$ cat src/rtl/gc_response_rx.sv
// gc_response_rx: samples and decodes the GameCube controller's 64-bit status response
module gc_response_rx #(
  parameter int CLKS_PER_US    = 27,
  parameter int ARM_TIMEOUT_US = 100
) (
  input  logic        clk,
  input  logic        reset_n,
  input  logic        GC_data,
  input  logic        GC_enable,
  output logic [63:0] frame,
  output logic [15:0] buttons,
  output logic [7:0]  joy_x,
  output logic [7:0]  joy_y,
  output logic [7:0]  c_x,
  output logic [7:0]  c_y,
  output logic [7:0]  trig_l,
  output logic [7:0]  trig_r,
  output logic        frame_valid,
  output logic        rx_error,
  output logic [1:0]  err_code,
  output logic        busy
);
  localparam logic [15:0] T2 = 16'(2 * CLKS_PER_US);
  localparam logic [15:0] T4 = 16'(4 * CLKS_PER_US);
  localparam logic [15:0] TA = 16'(ARM_TIMEOUT_US * CLKS_PER_US);
  typedef enum logic [2:0] {IDLE, ARMED, LOW, HIGH, STOP_LOW, STOP_HIGH} state_t;
  state_t st, st_n;
  logic d_s1, d_s2, d_prev, en_r, en_d;
  logic [15:0] cnt, cnt_n, cn;
  logic [6:0] bc, bc_n;
  logic [63:0] shift, sh_n, fr_n;
  logic fv_n, er_n;
  logic [1:0] ec_n, err;
  wire fall = d_prev & ~d_s2;
  wire rise = ~d_prev & d_s2;
  wire en_fall = en_d & ~en_r;
  assign cn = (cnt == 16'hFFFF) ? cnt : cnt + 16'd1;
  assign busy = st != IDLE;
  assign {buttons, joy_x, joy_y, c_x, c_y, trig_l, trig_r} = frame;
  // line synchronizer, enable register and all FSM/datapath state
  always_ff @(posedge clk or negedge reset_n) begin
    if (!reset_n) begin
      d_s1 <= 1'b1;
      d_s2 <= 1'b1;
      d_prev <= 1'b1;
      en_r <= 1'b0;
      en_d <= 1'b0;
      st <= IDLE;
      cnt <= '0;
      bc <= '0;
      shift <= '0;
      frame <= '0;
      frame_valid <= 1'b0;
      rx_error <= 1'b0;
      err_code <= '0;
    end else begin
      d_s1 <= GC_data;
      d_s2 <= d_s1;
      d_prev <= d_s2;
      en_r <= GC_enable;
      en_d <= en_r;
      st <= st_n;
      cnt <= cnt_n;
      bc <= bc_n;
      shift <= sh_n;
      frame <= fr_n;
      frame_valid <= fv_n;
      rx_error <= er_n;
      err_code <= ec_n;
    end
  end
  // next state: cell widths are judged on the count including the current cycle
  always_comb begin
    st_n = st;
    cnt_n = cnt;
    bc_n = bc;
    sh_n = shift;
    fr_n = frame;
    fv_n = 1'b0;
    er_n = 1'b0;
    ec_n = err_code;
    err = 2'd0;
    case (st)
      IDLE: if (en_fall) begin
        st_n = ARMED;
        cnt_n = '0;
        bc_n = '0;
      end
      ARMED: begin
        cnt_n = fall ? '0 : cn;
        st_n = fall ? LOW : st;
        err = (!fall && cn >= TA) ? 2'd1 : 2'd0;
      end
      LOW: begin
        cnt_n = cn;
        if (cn >= T4) err = 2'd2;
        else if (rise) begin
          sh_n = {shift[62:0], cn < T2};
          bc_n = bc + 7'd1;
          cnt_n = '0;
          st_n = HIGH;
        end
      end
      HIGH: begin
        cnt_n = fall ? '0 : cn;
        st_n = fall ? ((bc == 7'd64) ? STOP_LOW : LOW) : st;
        err = (!fall && cn >= T4) ? 2'd3 : 2'd0;
      end
      STOP_LOW: begin
        cnt_n = cn;
        err = (cn >= T2) ? 2'd2 : 2'd0;
        st_n = (cn < T2 && rise) ? STOP_HIGH : st;
      end
      STOP_HIGH: begin
        st_n = IDLE;
        fr_n = shift;
        fv_n = 1'b1;
      end
      default: st_n = IDLE;
    endcase
    if (st != IDLE && en_r) err = 2'd3;
    if (err != 2'd0) begin
      st_n = IDLE;
      er_n = 1'b1;
      ec_n = err;
      fv_n = 1'b0;
      fr_n = frame;
    end
  end
endmodule

$ cat config.mk
export PLATFORM = asap7
export DESIGN_NAME = gc_response_rx
export DESIGN_NICKNAME = d
export VERILOG_FILES = /design/src/rtl/gc_response_rx.sv
export SDC_FILE = /design/constraint.sdc
export NUM_CORES = 1
export LEC_CHECK = 0
export ABC_AREA = 1
export BUFFER_PORTS_ARGS = -buffer_cell BUFx4_ASAP7_75t_R
export CORE_MARGIN = 1
export CORE_UTILIZATION = 40
export CORNER = TC
export DETAILED_ROUTE_END_ITERATION = 8
export GPL_TIMING_DRIVEN = 0
export SLEW_MARGIN = 10
export SYNTH_ARGS = -nofsm -noshare
export SYNTH_HDL_FRONTEND = slang
export SYNTH_SLANG_ARGS = --single-unit
$ cat constraint.sdc
# times in ps, capacitances in fF
create_clock -name clk -period 470 [get_ports clk]
set_clock_uncertainty 15 [all_clocks]
set_input_delay 47 -clock clk [delete_from_list [all_inputs] [get_ports clk]]
set_output_delay 47 -clock clk [all_outputs]
set_load 3 [all_outputs]
==> After elaboration in Yosys (flattened, before gate mapping) <==
Index checks and enable logic that the tools add are counted.
{ "totals": {"elab_cells": 87, "output_inout_bits": 133, "in_bits": 4, "ff_bits": 163} }
{ "op_classes": {"n_reduce_logical": 16, "n_addsub": 2, "bitwise": 8, "muxes": 28, "n_eq_ne": 16, "order_cmp": 4} }
{ "ops": {"columns": ["operator", "count"], "rows": [
  ["$mux 16", 5],
  ["$pmux 16 s4", 1],
  ["$mux 3", 8],
  ["$mux 7", 3],
  ["$ne 3x3->1 const B", 6],
  ["$add 16x1->16 const B", 1],
  ["$eq 16x16->1 const B", 1],
  ["$ge 16x12->1 const B", 1],
  ["$ge 16x6->1 const B", 1],
  ["$ge 16x7->1 const B", 1],
  ["$lt 16x6->1 const B", 1],
  ["$pmux 3 s5", 1],
  ["$pmux 7 s2", 1],
  ["$mux 2", 4],
  ["$pmux 2 s4", 1],
  ["$add 7x1->7 const B", 1],
  ["$eq 7x7->1 const B", 1],
  ["$eq 3x2->1 const B", 2],
  ["$eq 3x3->1 const B", 2],
  ["$ne 2x2->1 const B", 3],
  ["$reduce_and 6->1", 1],
  ["$not 1->1", 5],
  ["$logic_and 1x1->1", 4],
  ["$mux 1", 4],
  ["11 further kinds", 15]
]} }

==> Depth between registers and ports, before layout <==
Gate-level depths: netlist of the first run.
{ "logic_depth": {"word_depth": 10, "ltp_mapped": 17, "ltp_nobuf": 15} }

==> Least setup slack after synthesis of the first run <==
No wires, ideal clock.
{ "synth_path": {"path_type": "flip-flop to flip-flop", "start": "reg cnt[0]", "end": "reg frame[0]", "arrival_time_ps": 430.9, "setup_ps": 23.5, "t_required_ps": 431.5, "slack_ps": 0.6, "path_buffers": 1, "period_less_slack_ps": 469.4, "stages_incl_launch_ff": 16, "cell_sequence": "DFFASRHQNx1 > NOR2x2 > NAND2x2 > NOR2x2 > NAND2x2 > OAI21x1 > AOI21x1 > NAND2x1 > NOR2x2 > NAND2x2 > NAND2x1 > INVx1 > NOR3x2 > BUFx6f > AOI21x1 > NOR2x1"} }
{ "synth_via": {"elab_chain_cells": 10, "elab_cells_between_ends": 17, "classes_between": "add/sub: 1; order compare: 3; eq/ne: 1; mux: 7; bitwise: 1; reduce/logical: 4"} }
{ "synth_rtl": {"columns": ["element", "line_no", "rtl"], "rows": [
  ["start: declaration", "29", "logic [15:0] cnt, cnt_n, cn;"],
  ["start signal: assignment", "63", "cnt <= cnt_n;"],
  ["$add 16x1->16 or $eq 16x16->1 (tied branches)", "37", "assign cn = (cnt == 16'hFFFF) ? cnt : cnt + 16'd1;"],
  ["$mux 16 *", "37", null],
  ["$ge 16x7->1 or $ge 16x12->1 (tied branches)", "96, 107, 92", null],
  ["$logic_and 1x1->1, on equally long branches", "107, 92", null],
  ["$mux 2 or $mux 1 (tied branches)", "107, 92", null],
  ["$pmux 2 s4 *", "83", "case (st)"],
  ["$mux 2 *", "121", "if (st != IDLE && en_r) err = 2'd3;"],
  ["$reduce_bool 2->1 *", "122", "if (err != 2'd0) begin"],
  ["$not 1->1 (no source line) *", null, null],
  ["$reduce_and 2->1 (no source line) *", null, null],
  ["end signal: assignment", "66", "frame <= fr_n;"],
  ["end: declaration", "10", "output logic [63:0] frame,"]
]} }
Every way passes the cells marked *; elsewhere a longest branch is shown, timed or not.
A chain may end at the register's enable or synchronous reset.

==> Worst setup path in the final report of the first run <==
{ "layout_path": {"start": "reg cnt[8]", "end": "reg frame[31]"} }
The elaborated chain is that of the path after synthesis.

==> results of run 1 <==
## metrics by stage
step / power, mW / area [sq um]
after floorplan: 1.27 / 146
after global placement: 1.64 / 163
after detailed placement: 1.65 / 165
after CTS: 2.03 / 175
after global routing: 2.18 / 184
final: 2.10 / 184
## what timing repair did
item	in CTS	in global routing
pin swaps	13	54
gates resized for setup	13	88
hold buffers	10	2
endpoints found under the hold margin	61	2
cloned	1	6
setup endpoints to repair	145	134
setup buffers	34	29
## registers in the layout (all words and copies together) (netlist names)
register,count
frame,64
en_d,1
d_prev,1
st,3
frame_valid,1
en_r,1
cnt,16
err_code,2
d_s2,1
shift,64
rx_error,1
d_s1,1
bc,7
## area by class of cell
class	instances	share of cell area
buffer	116	0.0578
clock buffer	24	0.0236
clock inverter	8	0.00657
inverter	187	0.0449
multi-input combinational	547	0.342
sequential	163	0.335
tap	136	0.0215
tie	163	0.0387
timing repair buffer	221	0.130
## worst min-delay path, cell delays in order
cell and delay (ps):
BUFx2 13, BUFx2 16, BUFx5 18, BUFx2 19, BUFx24 27
## layout by cell type (no fill, tap or decap), drive strengths merged, types with 5 or more instances in the layout
| cell | synthesis | routed |
|---|---|---|
| AND2 | 8 | 8 |
| TIEHI | 1 | 163 |
| BUF | 116 | 361 |
| AO21 | 75 | 75 |
| OR5 | 5 | 5 |
| DFFASRHQN | 163 | 163 |
| NOR2 | 179 | 179 |
| NAND2 | 48 | 48 |
| OAI22 | 15 | 15 |
| AOI21 | 84 | 84 |
| OAI21 | 20 | 20 |
| XOR2 | 10 | 10 |
| OR3 | 8 | 8 |
| AND3 | 7 | 7 |
| INV | 187 | 193 |
| NOR3 | 68 | 68 |
| NAND3 | 6 | 6 |
## layer usage
metal,vias up,share of wire
M1,3698,-
M2,5304,0.42
M3,346,0.50
M4,87,0.059
M5,0,0.020
M6,0,0
M7,-,0
## power breakdown
part	internal, mW	switching (mW)
registers	0.453	0.0351
logic	0.579	0.669
clock network	0.196	0.166
total	1.23	0.870
## logic make-up (layout without fill, tap and decap cells)
group | count (synthesis) | count (layout) | share of synthesized area
buffers and inverters | 303 | 556 | 0.125
DFF | 163 | 163 | 0.446
xor gates and xnor gates | 13 | 13 | 0.0151
other | 1 | 163 | 0.000316
and+or+nand+nor | 333 | 333 | 0.256
AOI/OAI and AO/OA | 201 | 201 | 0.157
## how the worst min path moves through the flow
stage,start,to,slack [ps],cells after the start
after floorplan,reset_n,d_prev$_DFF_PN1_,5,0
after global placement,d_s1$_DFF_PN1_,d_s2$_DFF_PN1_,33,1
after detailed placement,d_s1$_DFF_PN1_,d_s2$_DFF_PN1_,34,1
after CTS,GC_data,d_s1$_DFF_PN1_,2,4
after global routing,GC_data,d_s1$_DFF_PN1_,15,5
final,reset_n,frame[47]$_DFFE_PN0P_,15,5
==> out/results.txt, run 1 <==
The final cell utilization of the core was 0.540; the static power due to leakage was 147 nW. Global-route wire length before repair: 4.35 mm. The placeable core region came out at 341 sq um. The tools report the arrival time at the worst endpoint as 513 ps. The first detailed-routing pass took 3 iterations. The tools report the global router's overall resource usage as 0.0775. After detailed routing, the average wire length per cell comes to 1.71 microns. The part of the cycle the worst path needs is 0.987, and the detailed-routed wire length on M3 is 1.33 mm.

The global-route track usage on M2 is 0.187, and the pin count of the biggest net entering global routing is 61. The async set-reset flop share out of synthesis was 1.00. The via count of the first global-routing pass is 8746. After filler insertion, the fill cell instance count of the layout stands at 1836. The detail route stage leaves a number of antenna-violating nets equal to 0.

The final route contains 9435 vias. The portion of the post-synthesis area used by sequential elements was 0.446; the number of H-tree levels was 4. For the pin with the worst max-slew slack, the measured transition is 120 ps.

TritonCTS built the clock tree. In this run, placement finished with an instance count of 1451. The number of nets at the end of the flow is 1420.

In this run the critical register-to-register path is launched from cnt[8]$_DFFE_PN0P_. The netlist area before placement is 138 sq um. In the final layout, the multi-input gates occupy 63.0 sq um. The highest net fanout along the worst path works out to 5. In this run, the number of DRC markers left after iteration 0 of detailed routing was 188. Using the TritonRoute via totals, the vias-per-cell ratio works out to 6.03. By area the synthesized netlist is led by DFFASRHQNx1 45%, NOR2x1 11%, NOR3x1 7.8%. Across the whole layout, storage elements account for 61.8 sq um.

Based on the critical path, the design can be clocked at up to 2.16 GHz. Power spread over the standard cell area amounts to 11400 nW/um^2. The share of layout cells above drive strength 1 came out at 0.312. Among the stages of the critical path, the cell type that occurs most often is NOR2x1.

The logic depth of the worst register-to-register path was 16; the final count of negative-setup-slack endpoints was 0. The clock slew seen by the registers of the worst setup and hold paths came out at 17 ps. After synthesis, the most frequently instantiated cells are 186 x INVx1, 175 x NOR2x1, 163 x DFFASRHQNx1, 104 x BUFx2, 84 x AOI21x1.

The tools report the routability congestion estimate from global placement as 0.536. Setup total negative slack on the finished layout was measured at 0 ps. The tool flagged a number of max-cap violations equal to 0. The M3 usage in global routing is 0.155. At the placement stage, the worst setup path has a slack of -58.0 ps.

The fraction of synthesized cell area taken by the top area cell type is 0.446. After global routing, the most crowded layer is M2. The flow ran to the end, and the final reports show no timing, DRC or antenna violations. The count of pins on the block boundary came out at 137. In this run, synthesis produced a sequential element count of 163.

The most used standard cell by instance count after synthesis was INVx1. The root buffer cell chosen for the clock tree is BUFx4. VDD sags by at most 3.85 mV. The most critical setup path has its endpoint at frame[31]$_DFFE_PN0P_.

The dominant synthesized flop cell was DFFASRHQNx1. The number of non-filler instances in the completed layout is 1565. The floorplan step set the die width to 20.6 microns. The total overflow left after global routing is 0. 0 antenna diodes ended up in the layout. The run gives 0.0201 as the global-route M4 utilization.

The routed design has 2.68 mm of wire. The total count of max-transition violations in the final report was 0. The critical path contains buffers and inverters numbering 3 combined. The number of synthesis warnings came out at 1.

The data required time of the critical path is 520 ps, and the remaining routing DRC violations is 0. The tools report the post-route worst setup slack as 6.25 ps. For the unique cell type count in the Yosys netlist, the log shows 32. The total CTS buffers was 17.

The tools report the later-pin clock latency in the skew report as 86 ps. The endpoint identified for the worst register-to-register timing path is frame[31]$_DFFE_PN0P_. Setup repair after global routing could not meet its margin everywhere.

After detailed routing, the wire length on M2 is 1.13 mm. The mean area per synthesized cell is 0.137 sq um, and the final HPWL from detailed placement is 1.91 mm. CTS saw 163 sinks.

Cell at the slowest stage of the critical path: DFFASRHQNx1. Classification of the worst-slack hold path: input pin to asynchronous set/reset pin. The area growth from synthesis to layout is 33.1%. After technology mapping, the gate count stands at 1014.

The count of final hold-check violations was 0. Subtracting the final worst setup slack from the clock period gives 464 ps. Normalized max-slew margin: 0.625. Row generation in the floorplan step produced 68 rows. The worst slack on hold paths is 15.0 ps.

The run gives 0.406 as the initial core utilization. The number of gates on the worst path with buffers counted works out to 16. On the critical path the largest part of the delay comes from simple AND/OR/NAND/NOR gates. The tools report the area of the die as 425 sq um. The tools report the startpoint of the worst setup timing path as cnt[8]$_DFFE_PN0P_. The kind of critical path was flop to flop. The sort of element at the end of the critical path was a flop. The tools report the register-to-register path setup slack as 6 ps. The worst setup path is launched from a flop. The routed length on M4 is 157 microns, and the height of the die is 20.6 microns. Walking the worst path, the cells encountered are NOR2x1 > NAND2x2 > NOR2x1 > AND2x2 > OAI21x1 > NOR2x1 > NAND2x2 > NOR2x2 > AOI21x1 > NOR2x2 > NAND3x2 > BUFx6f > BUFx12f > BUFx12f > NOR3x1 > NOR2x1. The maximum clock insertion buffer count was 2; the number of port buffers was 136. The most area-hungry cell type in the Yosys netlist is DFFASRHQNx1. Largest incremental delay on the critical path: 80 ps.
No activity file was read; power rests on OpenSTA's default activity.
==> run 2: changes to the inputs <==
Settings changed: CORE_ASPECT_RATIO set to 1.2.
==> run 2 against run 1 <==
  * Clock power fell by 4%
  * Critical path type unchanged
  * Worst setup slack improved by 0.58 ps
  * Final area is 1.9% lower
  * Largest power group unchanged
  * Sequential share of layout area rose by 0.65 points
==> out/results.txt, run 2 (synthesized netlist as in run 1, its figures left out) <==
Number of antenna repair diodes: 0. The via count of the first global-routing pass was 8575. The height of the die came out at 22.4 microns. The tools report the global-route congestion overflow total as 0. The tools report the proportion of power drawn by combinational gates as 0.590. The total CTS buffers was 17; the number of port buffers was 136.

The placeable core region was 343 sq um. For this design the ratio of total power to cell area is 11300 nW/um^2. The critical path starts at cnt[10]$_DFFE_PN0P_. For this run, the top clock speed supported by timing is 2.16 GHz.

At the pin with the least slew margin, the transition time is 121 ps. The largest incremental delay on the critical path was 72 ps; the count of buffer and inverter cells on the critical path was 3. Routed signal wires occupy layers up through M5. The detailed router put a total of 1.03 mm of wire on M2.

The initial core utilization is 0.403, and the clock share of power is 0.170. For the number of H-tree levels, the log shows 4. Internal power comes to 1.20 mW. Routed length per instance: 1.66 microns. The logs give 0 for the final count of negative-setup-slack endpoints and 515 ps for the arrival time at the worst endpoint. The number of clock sinks came out at 163. Traced cell by cell, the critical path runs through BUFx3 > NOR2x1 > NAND2x1 > NOR3x1 > NAND3x1 > AOI21x1 > NAND2x1 > NOR2x2 > AOI21x1 > NOR2x2 > NAND3x2 > BUFx6f > BUFx12f > NOR3x1 > NOR2x1.

The detail route stage leaves a number of antenna-violating nets equal to 0. Along the worst path, the maximum fanout reaches 10. At the end of the flow, the number of nets in the layout was 1412. The run gives 0 ps as the aggregate negative setup slack. The tools report the final cell utilization of the core as 0.527. The congestion estimate from routability-driven global placement came to 0.538. The remaining routing DRC violations is 0, and the final HPWL from detailed placement is 1.92 mm. Count of final hold-check violations: 0. In this run the count of I/O pins placed on the die edge is 137. The worst setup path is of the flop to flop kind. For this design the static power due to leakage is 142 nW. After clock tree synthesis, the clock-pin slew on the worst setup and hold paths is 16 ps.

The data required time of the critical path is 522 ps. At the later pin of the worst-skew pair, clock insertion delay measures 87 ps. After detailed routing, the M4 layer carries 164 microns of wire. In this run the horizontal extent of the chip is 19.0 microns.

Setup repair after global routing could not meet its margin everywhere. TritonCTS built the clock tree. The library cell used most frequently in the layout, excluding fill and tap cells, is INVx1. At the placement stage, the worst setup path has a slack of -62.7 ps. For the normalized max-slew margin, the log shows 0.621. For the worst slack on hold paths, the log shows 14.6 ps. The global-route wire length before repair came out at 4.23 mm.

Row generation in the floorplan step produced 75 rows. For the global router's overall resource usage, the log shows 0.0762. The tools report the sort of element at the end of the critical path as a flop. Wires add up to 2.60 mm. Max-capacitance violation count: 0.

The largest registers in the layout are frame: 64 flops, shift: 64 flops, cnt: 16 flops. The tree is rooted in a BUFx4. Broken down by cell family, the worst path's largest delay share belongs to simple AND/OR/NAND/NOR gates. The tools report the launch instance of the worst register-to-register path as cnt[10]$_DFFE_PN0P_. The post-layout instance area was 181 sq um; the number of placed cells counting well taps was 1465. For the number of non-filler instances in the completed layout, the log shows 1570. Cell at the slowest stage of the critical path: DFFASRHQNx1.

The net switching component of the power is 839 uW. The run finished with clean final reports. The tools report the total count of max-transition violations in the final report as 0. Kind of launch point of the worst setup path: a flop. In the layout the commonest cells are 182 x INVx1, 168 x NOR2x1, 163 x DFFASRHQNx1, 163 x TIEHIx1, 136 x BUFx4. The logs give 425 sq um for the area of the die and 1.35 mm for the detailed-routed wire length on M3. The post-route worst setup slack is 6.83 ps. Classification of the worst-slack hold path: input pin to asynchronous set/reset pin. IR analysis of the VDD net gives a maximum drop of 4.10 mV.

For the number of detailed-route iterations in the first pass, the log shows 4. The tools report the proportion of power drawn by flip-flops and latches as 0.240. The per-cell via count in the routed design was 5.90.

The switching part of the total is 0.412. The worst path needs 463 ps of the cycle, external delays included. The maximum clock insertion buffer count was 2; the pin count of the biggest net entering global routing was 58. The instance area after placement was 165 sq um; the part of the cycle the worst path needs was 0.985. Detailed routing inserted a total of 9262 vias.

Share of layout cells above drive strength 1: 0.302. In this run, the number of DRC markers left after iteration 0 of detailed routing was 192. Area overhead of the layout relative to synthesis: 30.6%. The total design power was 2.03 mW.
==> run 2: cell count changes in the layout (fill, tap and decap cells not counted), sizes merged <==
cell and change:
INV +1, CKINVDC -2, BUF -8
==> run 2: layout make-up <==
type,instances,area [sq um]
buffer,115,10.1
clock buffer,24,4.34
clock inverter,7,0.569
fill,1792,163
inverter,187,8.28
multi-input combinational,547,61.8
sequential,163,61.8
tap,150,4.37
tie,163,7.13
timing repair buffer,214,22.4
==> run 2: power groups by stage <==
stage	combinational [mW]	clock [mW]	sequential (mW)
floorplan	0.779	0	0.495
global placement	1.14	0	0.498
detailed placement	1.15	0	0.498
CTS	1.17	0.353	0.489
global route	1.26	0.365	0.493
finish	1.20	0.346	0.488
==> run 2: tightest hold or removal path, delay by kind of cell <==
family                 cells  cell delay (ps)
buffers and inverters      5               95
==> run 2: final timing paths <==
check                                   endpoint  slack [ps]  cells past startpoint
min reg2reg                       d_s2$_DFF_PN1_          32                      1
min in group clk                  en_r$_DFF_PN0_          22                      5
max                        frame[12]$_DFFE_PN0P_           7                     15
min                        frame[43]$_DFFE_PN0P_          15                      5
max reg2reg                frame[12]$_DFFE_PN0P_           7                     15
max in group asynchronous       d_prev$_DFF_PN1_         317                      6
==> run 2: metal layers <==
layer,vias to the layer above,global-route usage
M7,-,0
M6,0,0
M5,0,0.0219
M4,78,0.0194
M3,380,0.159
M2,5115,0.172
M1,3689,-
==> run 2: timing repair <==
item / 4_1_cts / 5_1_grt
cloned: 0 / 4
endpoints found under the setup margin: 145 / 139
endpoints found under the hold margin: 60 / 2
resized for setup: 12 / 49
hold buffers: 10 / 2
pin swaps: 15 / 32
setup buffers: 25 / 34
